==> src/rtl/rx_decoder_66b_64b_pkg.sv <==
// Shared constants and types for the 64b/66b receive path.
package rx66_pkg;
  localparam logic [1:0] SH_DATA = 2'b01;
  localparam logic [1:0] SH_CTRL = 2'b10;

  typedef enum logic [1:0] {HUNT, SLIP_HOLD, LOCKED} lock_state_t;

  // x^58 + x^39 + 1
  localparam int TAP_A = 39;
  localparam int TAP_B = 58;

  function automatic logic [63:0] bit_rev64(input logic [63:0] v);
    logic [63:0] r;
    r = '0;
    for (int i = 0; i < 64; i++) r[i] = v[63-i];
    return r;
  endfunction
endpackage

==> src/rtl/rx_decoder_66b_64b_descrambler.sv <==
// Self-synchronous x^58+x^39+1 descrambler, 64 bits per enabled cycle, registered output.
module descrambler_64bit
  import rx66_pkg::*;
#(
  parameter bit REVERSE = 1'b0
) (
  input  logic        clk,
  input  logic        rst,
  input  logic        en,
  input  logic        bypass,
  input  logic [63:0] data_in,
  output logic [63:0] data_out
);
  logic [57:0]  hist;
  logic [63:0]  s, d;
  logic [121:0] ext;

  // ext[58+i] is payload bit i; ext[0..57] are the previous 58 scrambled bits, oldest at 0
  always_comb begin
    s   = REVERSE ? bit_rev64(data_in) : data_in;
    ext = {s, hist};
    d   = '0;
    for (int i = 0; i < 64; i++)
      d[i] = ext[TAP_B+i] ^ ext[TAP_B-TAP_A+i] ^ ext[i];
  end

  always_ff @(posedge clk or posedge rst) begin
    if (rst) begin
      hist     <= '0;
      data_out <= '0;
    end else if (en) begin
      hist     <= s[63:64-TAP_B];
      data_out <= bypass ? data_in : (REVERSE ? bit_rev64(d) : d);
    end
  end
endmodule

==> src/rtl/rx_decoder_66b_64b.sv <==
// Single-lane 64b/66b receive path: sync-header block lock, gearbox slip control, descrambling.
module rx_decoder_66b_64b
  import rx66_pkg::*;
#(
  parameter int LOCK_COUNT = 64,
  parameter int BAD_LIMIT  = 16,
  parameter int SLIP_WAIT  = 32,
  parameter bit REVERSE    = 1'b0
) (
  input  logic        clk,
  input  logic        rst,
  input  logic        rx_valid,
  input  logic [65:0] rx_data_in,
  input  logic        descramble_bypass,
  output logic [63:0] rx_data_out,
  output logic [1:0]  rx_header_out,
  output logic        rx_valid_out,
  output logic        block_lock,
  output logic        slip,
  output logic        hdr_err
);
  localparam int MAXP = (LOCK_COUNT > BAD_LIMIT)
                        ? ((LOCK_COUNT > SLIP_WAIT) ? LOCK_COUNT : SLIP_WAIT)
                        : ((BAD_LIMIT  > SLIP_WAIT) ? BAD_LIMIT  : SLIP_WAIT);
  localparam int CW = $clog2(MAXP) + 1;
  localparam logic [CW-1:0] LOCK_C = CW'(LOCK_COUNT);
  localparam logic [CW-1:0] BAD_C  = CW'(BAD_LIMIT);
  localparam logic [CW-1:0] WAIT_C = CW'(SLIP_WAIT);

  function automatic logic [CW-1:0] sat_inc(input logic [CW-1:0] c);
    return (c == {CW{1'b1}}) ? c : c + CW'(1);
  endfunction

  lock_state_t   state;
  logic [CW-1:0] good_cnt, win_cnt, bad_cnt, wait_cnt;
  logic [CW-1:0] good_inc, win_inc, bad_inc, wait_inc;
  logic [1:0]    hdr;
  logic          hdr_ok;

  assign hdr      = rx_data_in[1:0];
  assign hdr_ok   = (hdr == SH_DATA) || (hdr == SH_CTRL);
  assign good_inc = sat_inc(good_cnt);
  assign win_inc  = sat_inc(win_cnt);
  assign bad_inc  = hdr_ok ? bad_cnt : sat_inc(bad_cnt);
  assign wait_inc = sat_inc(wait_cnt);

  descrambler_64bit #(.REVERSE(REVERSE)) u_descr (
    .clk      (clk),
    .rst      (rst),
    .en       (rx_valid),
    .bypass   (descramble_bypass),
    .data_in  (rx_data_in[65:2]),
    .data_out (rx_data_out)
  );

  always_ff @(posedge clk or posedge rst) begin
    if (rst) begin
      state         <= HUNT;
      good_cnt      <= '0;
      win_cnt       <= '0;
      bad_cnt       <= '0;
      wait_cnt      <= '0;
      block_lock    <= 1'b0;
      slip          <= 1'b0;
      hdr_err       <= 1'b0;
      rx_valid_out  <= 1'b0;
      rx_header_out <= '0;
    end else begin
      slip         <= 1'b0;
      hdr_err      <= rx_valid & ~hdr_ok;
      // qualify with the lock seen by this block, before its own FSM update
      rx_valid_out <= rx_valid & block_lock;
      if (rx_valid) begin
        rx_header_out <= hdr;
        case (state)
          HUNT: begin
            if (!hdr_ok) begin
              slip     <= 1'b1;
              good_cnt <= '0;
              wait_cnt <= '0;
              state    <= SLIP_HOLD;
            end else if (good_inc >= LOCK_C) begin
              block_lock <= 1'b1;
              good_cnt   <= '0;
              win_cnt    <= '0;
              bad_cnt    <= '0;
              state      <= LOCKED;
            end else begin
              good_cnt <= good_inc;
            end
          end
          SLIP_HOLD: begin
            if (wait_inc >= WAIT_C) begin
              wait_cnt <= '0;
              state    <= HUNT;
            end else begin
              wait_cnt <= wait_inc;
            end
          end
          LOCKED: begin
            // loss of lock takes priority over the window rollover
            if (bad_inc >= BAD_C) begin
              block_lock <= 1'b0;
              slip       <= 1'b1;
              win_cnt    <= '0;
              bad_cnt    <= '0;
              wait_cnt   <= '0;
              state      <= SLIP_HOLD;
            end else if (win_inc >= LOCK_C) begin
              win_cnt <= '0;
              bad_cnt <= '0;
            end else begin
              win_cnt <= win_inc;
              bad_cnt <= bad_inc;
            end
          end
          default: state <= HUNT;
        endcase
      end
    end
  end
endmodule

==> config.mk <==
export PLATFORM = asap7
export DESIGN_NAME = rx_decoder_66b_64b
export DESIGN_NICKNAME = d
export VERILOG_FILES = /design/src/rtl/rx_decoder_66b_64b_pkg.sv /design/src/rtl/rx_decoder_66b_64b_descrambler.sv /design/src/rtl/rx_decoder_66b_64b.sv
export SDC_FILE = /design/constraint.sdc
export NUM_CORES = 1
export LEC_CHECK = 0
export ABC_AREA = 1
export BUFFER_PORTS_ARGS = -buffer_cell BUFx2_ASAP7_75t_R
export CORE_MARGIN = 1
export CORE_UTILIZATION = 45
export CORNER = TC
export CTS_BUF_LIST = BUFx16f_ASAP7_75t_R
export DETAILED_ROUTE_END_ITERATION = 10
export PLACE_DENSITY = 0.67
export SYNTH_ARGS = -nofsm -noshare
export SYNTH_HDL_FRONTEND = slang
export SYNTH_SLANG_ARGS = --single-unit
==> constraint.sdc <==
# times in ps, capacitances in fF
create_clock -name clk -period 765 [get_ports clk]
set_input_delay 153 -clock clk [delete_from_list [all_inputs] [get_ports clk]]
set_output_delay 153 -clock clk [all_outputs]
set_load 1 [all_outputs]
==> results of run 1 <==
-- registers in the layout, summed over array words and instances (netlist names) --
register,flops
slip,1
wait_cnt,5
u_descr.data_out,64
block_lock,1
state,2
hdr_err,1
rx_valid_out,1
rx_header_out,2
bad_cnt,4
u_descr.hist,58
good_cnt,6
win_cnt,6
-- metrics by stage --
stage / setup WS [ps] / cells / cell area (um2) / total power, mW / hold WS (ps)
final: 297 / 1306 / 152 / 0.758 / 55.9
after global routing: 292 / 1306 / 152 / 0.783 / 58.0
after CTS: 307 / 1306 / 152 / 0.763 / 57.8
after detailed placement: 245 / 1274 / 145 / 0.480 / 59.2
after global placement: 247 / 1274 / 145 / 0.479 / 59.3
after floorplan: 202 / 1047 / 134 / 0.438 / 57.3
-- cell usage in the layout (no fill, tap or decap), types with 4 or more instances in the layout --
master       count
AND3x1          13
AO21x1         123
AOI21x1         64
BUFx16f         17
BUFx2          138
DFFASRHQNx1    151
INVx1          118
INVx2            5
INVx4            4
INVx6            6
NAND2x1         47
NAND3x1          6
NOR2x1         147
NOR3x1           4
OA21x2          22
OAI21x1         57
OR2x2           13
TIEHIx1        151
XNOR2x2         27
XOR2x2          52
-- worst max-delay path: stages --
cell,delay [ps]
BUFx2,71
INVx2,148
OAI21x1,30
AO21x1,30
XOR2x2,27
AOI21x1,12
-- kinds of logic (layout without fill, tap and decap cells) --
family | count (synthesis) | in the layout | synth area share (%)
xor gates and xnor gates | 79 | 79 | 9.91
and+or+nand+nor | 239 | 239 | 17.1
buffers and inverters | 161 | 296 | 7.03
other | 1 | 151 | 0.0342
AOI/OAI and AO/OA | 266 | 266 | 21.2
DFF | 151 | 151 | 44.8
-- metal layers --
layer | GRT usage (%) | routed length, um | up-vias
M1 | - | - | 3228
M2 | 22.5 | 1090 | 4702
M3 | 16.5 | 1180 | 483
M4 | 2.67 | 248 | 105
M5 | 3.36 | 116 | 0
M6 | 0 | 0 | 0
M7 | 0 | 0 | -
-- layout make-up --
type | instances | area (um2) | share of cell area [%]
Tie cell | 151 | 6.60 | 4.34
Timing Repair Buffer | 142 | 10.7 | 7.01
Clock buffer | 17 | 5.45 | 3.58
Multi-Input combinational cell | 584 | 61.6 | 40.4
Inverter | 122 | 5.42 | 3.56
Tap cell | 124 | 3.62 | 2.37
Clock inverter | 15 | 1.72 | 1.13
Sequential cell | 151 | 57.2 | 37.6
-- power by group through the flow --
| stage | logic [mW] | clock network (mW) | registers [mW] |
|---|---|---|---|
| floorplan | 0.176 | 0 | 0.262 |
| global placement | 0.211 | 0 | 0.267 |
| detailed placement | 0.213 | 0 | 0.268 |
| CTS | 0.214 | 0.285 | 0.264 |
| global route | 0.224 | 0.292 | 0.266 |
| finish | 0.212 | 0.282 | 0.264 |
-- path summary, 6_finish.rpt --
| check | start | endpoint | depth (start not counted) |
|---|---|---|---|
| min in group asynchronous | rst | u_descr.data_out[50]$_DFFE_PP0P_ | 2 |
| worst min register to register | block_lock$_DFFE_PP0P_ | rx_valid_out$_DFF_PP0_ | 1 |
| worst min-delay path | block_lock$_DFFE_PP0P_ | rx_valid_out$_DFF_PP0_ | 1 |
| worst max register to register | good_cnt[1]$_DFFE_PP0P_ | bad_cnt[1]$_DFFE_PP0P_ | 6 |
| worst max-delay path | descramble_bypass | u_descr.data_out[41]$_DFFE_PP0P_ | 6 |
| max in group asynchronous | rst | u_descr.hist[34]$_DFFE_PP0P_ | 3 |
==> flow_summary.ini, run 1 <==
[grt]
track_usage_pct = 9.10
grt_first_pass_wirelength_um = 4070
grt_remaining_overflow = 0
grt_max_degree = 101
grt_pass1_vias = 7635

[sta]
slew_violations = 0
setup_tns_ps = 0
slew-limit-headroom_pct = 20.9
finalCriticalPeriod_ps = 468
finClkSkew_ps = 10.8
finalHoldViolCount = 0
setup_viol = 0
tightest_slew_ps = 253
fin_crit_sh_pct = 61.1
fmax_ghz = 2.14
rsz0062_at_grt = false

[power]
p_sw_share_pct = 35.7
pwr-share-clk_pct = 37.1
power.switching_uw = 271
pwr-share-seq_pct = 34.8
p_comb_share_pct = 28.0
intPower_uw = 487
power.density_nw_per_um2 = 4980
vdd_drop_max_mv = 2.23
leakagePower_nw = 96.7

[clocking]
cts.path.max_buffers = 2
root_buffer = BUFx16f
cts_buffers = 17
cts_tree = done
clk_transition_reported_paths_ps = 13
cts.sinks = 151
cts-hold-fix-buffers = 0
cts_resized = 0
cts-htree-levels = 4
cts_setup_buffers = 0
clk_latency_ps = 65

[die]
start_util_pct = 45.5
rows = 62
io_pins = 140
core_um2 = 281
die_y_um = 18.9
die-area_um2 = 356
die_w_um = 18.9

[worst_hold_path]
holdCritPathClass = reg -> reg

[critical_path]
end_kind = flip-flop
required_ps = 796
start_kind = input pin
r2r_slack_ps = 437
critPathMaxFanout = 38
arrival_ps = 498
path_class = in -> reg

[route]
vias = 8518
vias_per_cell = 6.52
drt_iter0_markers = 201
drc_errors = 0
detail-route-antenna-nets = 0
drt_pass1_iterations = 4
drt-wirelength-per-cell_um = 2.02
wl_um = 2640

[final_layout]
layout.nets = 1239
antenna_cells = 0
drive_above_1_share_pct = 25.1
syn2layout_area_growth_pct = 19.1
utilization_pct = 54.2
fill_cells = 1540

[logic_synthesis]
synth_cell_types = 27
synth-seq-cells = 151
ys.flop_type = DFFASRHQNx1
synthTopCellsByArea = DFFASRHQNx1 (45%), NOR2x1 (10%), AO21x1 (8.4%)
ys.warnings.count = 1
async_flop_share_pct = 100
synth.largest_area_cell = DFFASRHQNx1
syn_area_um2 = 128
netlist_instances = 897
netlist.area_leader.share_pct = 44.8
synth_seq_area_share_pct = 44.8
ys_top_cells_by_count = DFFASRHQNx1 (151), NOR2x1 (147), AO21x1 (123)
synth.avg_cell_area_um2 = 0.143
synthMostInstantiatedCell = DFFASRHQNx1

[placed_design]
port_buffers = 139
dp_hpwl_um = 1920
gp_congestion = 0.562

[run_status]
status = complete, no violations

[run]
drv_cap = 0
No activity file was read; power rests on OpenSTA's default activity.
==> inputs of run 2 (changes only) <==
==> constraint.sdc (replaced) <==
# times in ps, capacitances in fF
create_clock -name clk -period 465 [get_ports clk]
set_input_delay 93 -clock clk [delete_from_list [all_inputs] [get_ports clk]]
set_output_delay 93 -clock clk [all_outputs]
set_load 1 [all_outputs]
==> flow_summary.ini, run 2 (same netlist as run 1, synthesis figures left out) <==
[critical_path]
rr_worst_depth = 6
reg2reg_to = win_cnt[3]$_DFFE_PP0P_
cpLargestDelayFamily = compound AO/OA/AOI/OAI gates
critPathMaxFanout = 20
arrival_ps = 360
crit_path_frequent_cell = OAI21x1
crit_slowest_cell = OAI21x1
end_kind = flip-flop
critPathBufInv = 1
required_ps = 499
r2r_slack_ps = 139
path_cells = NOR2x1 -> INVx1 -> NOR3x1 -> OAI21x1 -> NAND2x1 -> OAI21x1
start_kind = flip-flop
cp.depth = 6
cp-endpoint = win_cnt[3]$_DFFE_PP0P_
path_class = reg -> reg
r2r_start = good_cnt[1]$_DFFE_PP0P_
slowest_delay_ps = 100
crit_start = good_cnt[1]$_DFFE_PP0P_

[sta]
setup_viol = 0
finClkSkew_ps = 11.2
slew_violations = 0
slew-limit-headroom_pct = 12.5
hold_slack_ps = 50.9
finalCriticalPeriod_ps = 326
fin_crit_sh_pct = 70.1
rsz0062_at_grt = false
fin_ws_ps = 139
tightest_slew_ps = 280
setup_tns_ps = 0
finalHoldViolCount = 0
fmax_ghz = 3.07

[clocking]
cts-htree-levels = 4
cts_buffers = 17
cts.sinks = 151
root_buffer = BUFx16f
clk_latency_ps = 64
cts.path.max_buffers = 2
cts_setup_buffers = 0
cts_resized = 0
cts-hold-fix-buffers = 0
clk_transition_reported_paths_ps = 13
cts_tree = done

[grt]
grt_remaining_overflow = 0
grt_max_degree = 131
grt_first_pass_wirelength_um = 4080
top_usage_layer = M2
m3_usage_pct = 16.8
track_usage_pct = 9.12
grt_pass1_vias = 7587
use_m2_pct = 22.5
globalRoutem4Util_pct = 2.53

[route]
vias_per_cell = 6.56
wl_um = 2630
vias = 8577
drt-wirelength-per-cell_um = 2.01
wl_m2_um = 1070
drt_pass1_iterations = 3
drt_iter0_markers = 230
wl_m4_um = 241
wl_m3_um = 1210
detail-route-antenna-nets = 0
drc_errors = 0

[power]
vdd_drop_max_mv = 4.05
leakagePower_nw = 96.5
power.density_nw_per_um2 = 8020

[final_layout]
antenna_cells = 0
fin_cells = 1308
layout.nets = 1242
fill_cells = 1567
seq_area_um2 = 57.2
utilization_pct = 54.1
multi_input_area_um2 = 61.6
regMostFlops = u_descr.data_out
largest_reg_flops = 64
top_regs = u_descr.data_out (64), u_descr.hist (58)
syn2layout_area_growth_pct = 18.9
drive_above_1_share_pct = 25.3
layout_common_cells = DFFASRHQNx1 (151), TIEHIx1 (151), NOR2x1 (147), BUFx2 (138), AO21x1 (123)

[placed_design]
dp_hpwl_um = 1930
place_ws_ps = 129
port_buffers = 139
dp.cells = 1277
gp_congestion = 0.544

[die]
core_um2 = 281
die-area_um2 = 356
die_w_um = 18.9
rows = 62
start_util_pct = 45.5
io_pins = 140
die_y_um = 18.9

[worst_hold_path]
hold_start = rx_data_in[39]
holdCritPathClass = in -> reg

[run_status]
status = complete, no violations

[run]
drv_cap = 0
[run 2: cell type report]
class / instances / share of cell area, %
clock buffers: 17 / 3.59
inverters: 122 / 3.57
repair buffers: 145 / 7.31
multi-input cells: 584 / 40.5
clock inverters: 14 / 0.681
tie cells: 151 / 4.34
flip-flops and latches: 151 / 37.6
well taps: 124 / 2.38
[run 2: worst min path at each step]
| stage | slack [ps] | cells after the start | end |
|---|---|---|---|
| 2_1_floorplan | 57 | 1 | rx_valid_out$_DFF_PP0_ |
| 3_3_place_gp | 61 | 1 | rx_valid_out$_DFF_PP0_ |
| 3_5_place_dp | 61 | 1 | rx_valid_out$_DFF_PP0_ |
| 4_1_cts | 53 | 2 | u_descr.hist[54]$_DFFE_PP0P_ |
| 5_1_grt | 48 | 2 | u_descr.hist[31]$_DFFE_PP0P_ |
| 6_report | 51 | 2 | u_descr.hist[31]$_DFFE_PP0P_ |
[run 2: metrics by stage]
| stage | area, um2 | total power, mW |
|---|---|---|
| CTS | 152 | 1.23 |
| global route | 152 | 1.26 |
| floorplan | 134 | 0.720 |
| global placement | 146 | 0.787 |
| finish | 152 | 1.22 |
| detailed placement | 146 | 0.790 |
[run 2: layer usage]
metal / vias up / part of all wire, %
M1: 3233 / -
M2: 4805 / 41
M3: 441 / 46
M4: 94 / 9.2
M5: 2 / 4.1
M6: 2 / 0
M7: - / 0
[run 2: power breakdown]
group	leakage [nW]	total [mW]	internal (mW)	switching [mW]
sequential	26.0	0.436	0.375	0.0603
clock	9.80	0.435	0.260	0.175
combinational	60.7	0.348	0.157	0.191
==> inputs of run 3 (changes only) <==
--- a/config.mk
+++ b/config.mk
@@ -5,14 +5,14 @@
 export SDC_FILE = /design/constraint.sdc
 export NUM_CORES = 1
 export LEC_CHECK = 0
-export ABC_AREA = 1
+export ABC_AREA = 0
 export BUFFER_PORTS_ARGS = -buffer_cell BUFx2_ASAP7_75t_R
 export CORE_MARGIN = 1
 export CORE_UTILIZATION = 45
 export CORNER = TC
 export CTS_BUF_LIST = BUFx16f_ASAP7_75t_R
 export DETAILED_ROUTE_END_ITERATION = 10
-export PLACE_DENSITY = 0.67
+export PLACE_DENSITY = 0.69
 export SYNTH_ARGS = -nofsm -noshare
 export SYNTH_HDL_FRONTEND = slang
 export SYNTH_SLANG_ARGS = --single-unit
==> constraint.sdc (replaced) <==
# times in ps, capacitances in fF
create_clock -name clk -period 260 [get_ports clk]
set_input_delay 52 -clock clk [delete_from_list [all_inputs] [get_ports clk]]
set_output_delay 52 -clock clk [all_outputs]
set_load 1 [all_outputs]
==> flow_summary.ini, run 3 <==
[critical_path]
crit_slowest_cell = DFFASRHQNx1
cpLargestDelayFamily = simple AND/OR/NAND/NOR gates
r2r_start = bad_cnt[1]$_DFFE_PP0P_
path_cells = OR4x2 -> OA211x2 -> AOI211x1 -> BUFx3 -> NOR2x1
critPathBufInv = 1
start_kind = flip-flop
required_ps = 310
r2r_slack_ps = 8
slowest_delay_ps = 67
critPathMaxFanout = 6
end_kind = flip-flop
arrival_ps = 302
path_class = reg -> reg
crit_start = bad_cnt[1]$_DFFE_PP0P_

[sta]
finalHoldViolCount = 0
slew_violations = 0
fin_ws_ps = 8.34
fin_crit_sh_pct = 96.8
fmax_ghz = 3.97
rsz0062_at_grt = false
setup_viol = 0
finClkSkew_ps = 6.71
hold_slack_ps = 9.76
slew-limit-headroom_pct = 70.7
finalCriticalPeriod_ps = 252
setup_tns_ps = 0
tightest_slew_ps = 93.9

[worst_hold_path]
holdCritPathClass = in -> async

[clocking]
cts_buffers = 17
clk_latency_ps = 62
cts_setup_buffers = 0
cts_resized = 0
cts.path.max_buffers = 2
cts_tree = done
cts-htree-levels = 4
clk_transition_reported_paths_ps = 13
cts.sinks = 151
root_buffer = BUFx16f
cts-hold-fix-buffers = 0

[route]
vias_per_cell = 6.47
wl_m4_um = 246
wl_m2_um = 1050
drt_pass1_iterations = 3
wl_m3_um = 1230
drc_errors = 0
drt_iter0_markers = 131
detail-route-antenna-nets = 0
drt-wirelength-per-cell_um = 2.12
vias = 8110
wl_um = 2660

[final_layout]
fill_cells = 1432
fin_area_um2 = 154
top_regs = u_descr.data_out (64), u_descr.hist (58)
largest_reg_flops = 64
utilization_pct = 56.3
seq_area_um2 = 57.2
fin_cells = 1254
multi_input_area_um2 = 61.1
drive_above_1_share_pct = 47.8
layout.nets = 1190
syn2layout_area_growth_pct = 23.2
antenna_cells = 0
regMostFlops = u_descr.data_out
layout_common_cells = DFFASRHQNx1 (151), TIEHIx1 (151), BUFx2 (139), NAND2x1 (127), OA21x2 (123)

[logic_synthesis]
ys.warnings.count = 1
synthTopCellsByArea = DFFASRHQNx1 (46%), XNOR2x2 (14%), OA21x2 (10%)
ys_top_cells_by_count = DFFASRHQNx1 (151), NAND2x1 (127), OA21x2 (123)
synthMostInstantiatedCell = DFFASRHQNx1
synth-seq-cells = 151
synth_seq_area_share_pct = 45.7
synth.avg_cell_area_um2 = 0.153
synth.largest_area_cell = DFFASRHQNx1
synth_cell_types = 33
ys.flop_type = DFFASRHQNx1
netlist.area_leader.share_pct = 45.7
netlist_instances = 820
syn_area_um2 = 125
async_flop_share_pct = 100

[run]
drv_cap = 0

[power]
power.total_mw = 2.16
vdd_drop_max_mv = 7.93
power.density_nw_per_um2 = 14000
leakagePower_nw = 109

[die]
rows = 61
io_pins = 140
core_um2 = 274
die-area_um2 = 349
die_w_um = 18.7
die_y_um = 18.7
start_util_pct = 45.7

[placed_design]
dp_hpwl_um = 2100
port_buffers = 139
gp_congestion = 0.557
dp.cells = 1223
placed_area_um2 = 147
place_ws_ps = 3.11

[run_status]
status = complete, no violations

[grt]
track_usage_pct = 9.51
grt_max_degree = 61
grt_remaining_overflow = 0
grt_pass1_vias = 7559
grt_first_pass_wirelength_um = 4080
==> run 3: logic make-up (layout without fill, tap and decap cells) <==
family          count (synthesis)  in the layout  share of synthesized area, %
simple gates                  247            247                          17.6
compound gates                163            163                          14.2
flops                         151            151                          45.7
xor+xnor                      132            132                          16.9
buf+inv                       126            288                          5.52
other cells                     1            151                        0.0349
==> run 3: area by class of cell <==
type | count | area share (%)
tie cells | 151 | 4.28
clock buffers | 17 | 3.53
multi-input cells | 542 | 39.6
well taps | 122 | 2.30
clock inverters | 14 | 1.34
repair buffers | 173 | 9.44
inverters | 84 | 2.45
flip-flops and latches | 151 | 37.1
==> run 3: final timing paths <==
kind                       cells after the start                                to
setup / recovery                               5            bad_cnt[0]$_DFFE_PP0P_
hold / removal                                 2  u_descr.data_out[26]$_DFFE_PP0P_
setup reg to reg                               5            bad_cnt[0]$_DFFE_PP0P_
hold reg to reg                                1           good_cnt[4]$_DFFE_PP0P_
max in group asynchronous                      3   u_descr.data_out[9]$_DFFE_PP0P_
min in group clk                               2      u_descr.hist[45]$_DFFE_PP0P_
==> run 3: power by group <==
group | switching (mW) | total [mW] | internal [mW]
Combinational | 0.239 | 0.566 | 0.327
Sequential | 0.0840 | 0.789 | 0.704
Clock | 0.330 | 0.803 | 0.472
Total | 0.654 | 2.16 | 1.50
==> run 3: routing by layer <==
metal	vias up	track usage (%)	share of wire (%)
M1	3031	-	-
M4	107	3.19	9.3
M3	401	18.0	46
M6	0	0	0
M7	-	0	0
M2	4571	22.7	40
M5	0	3.22	4.6
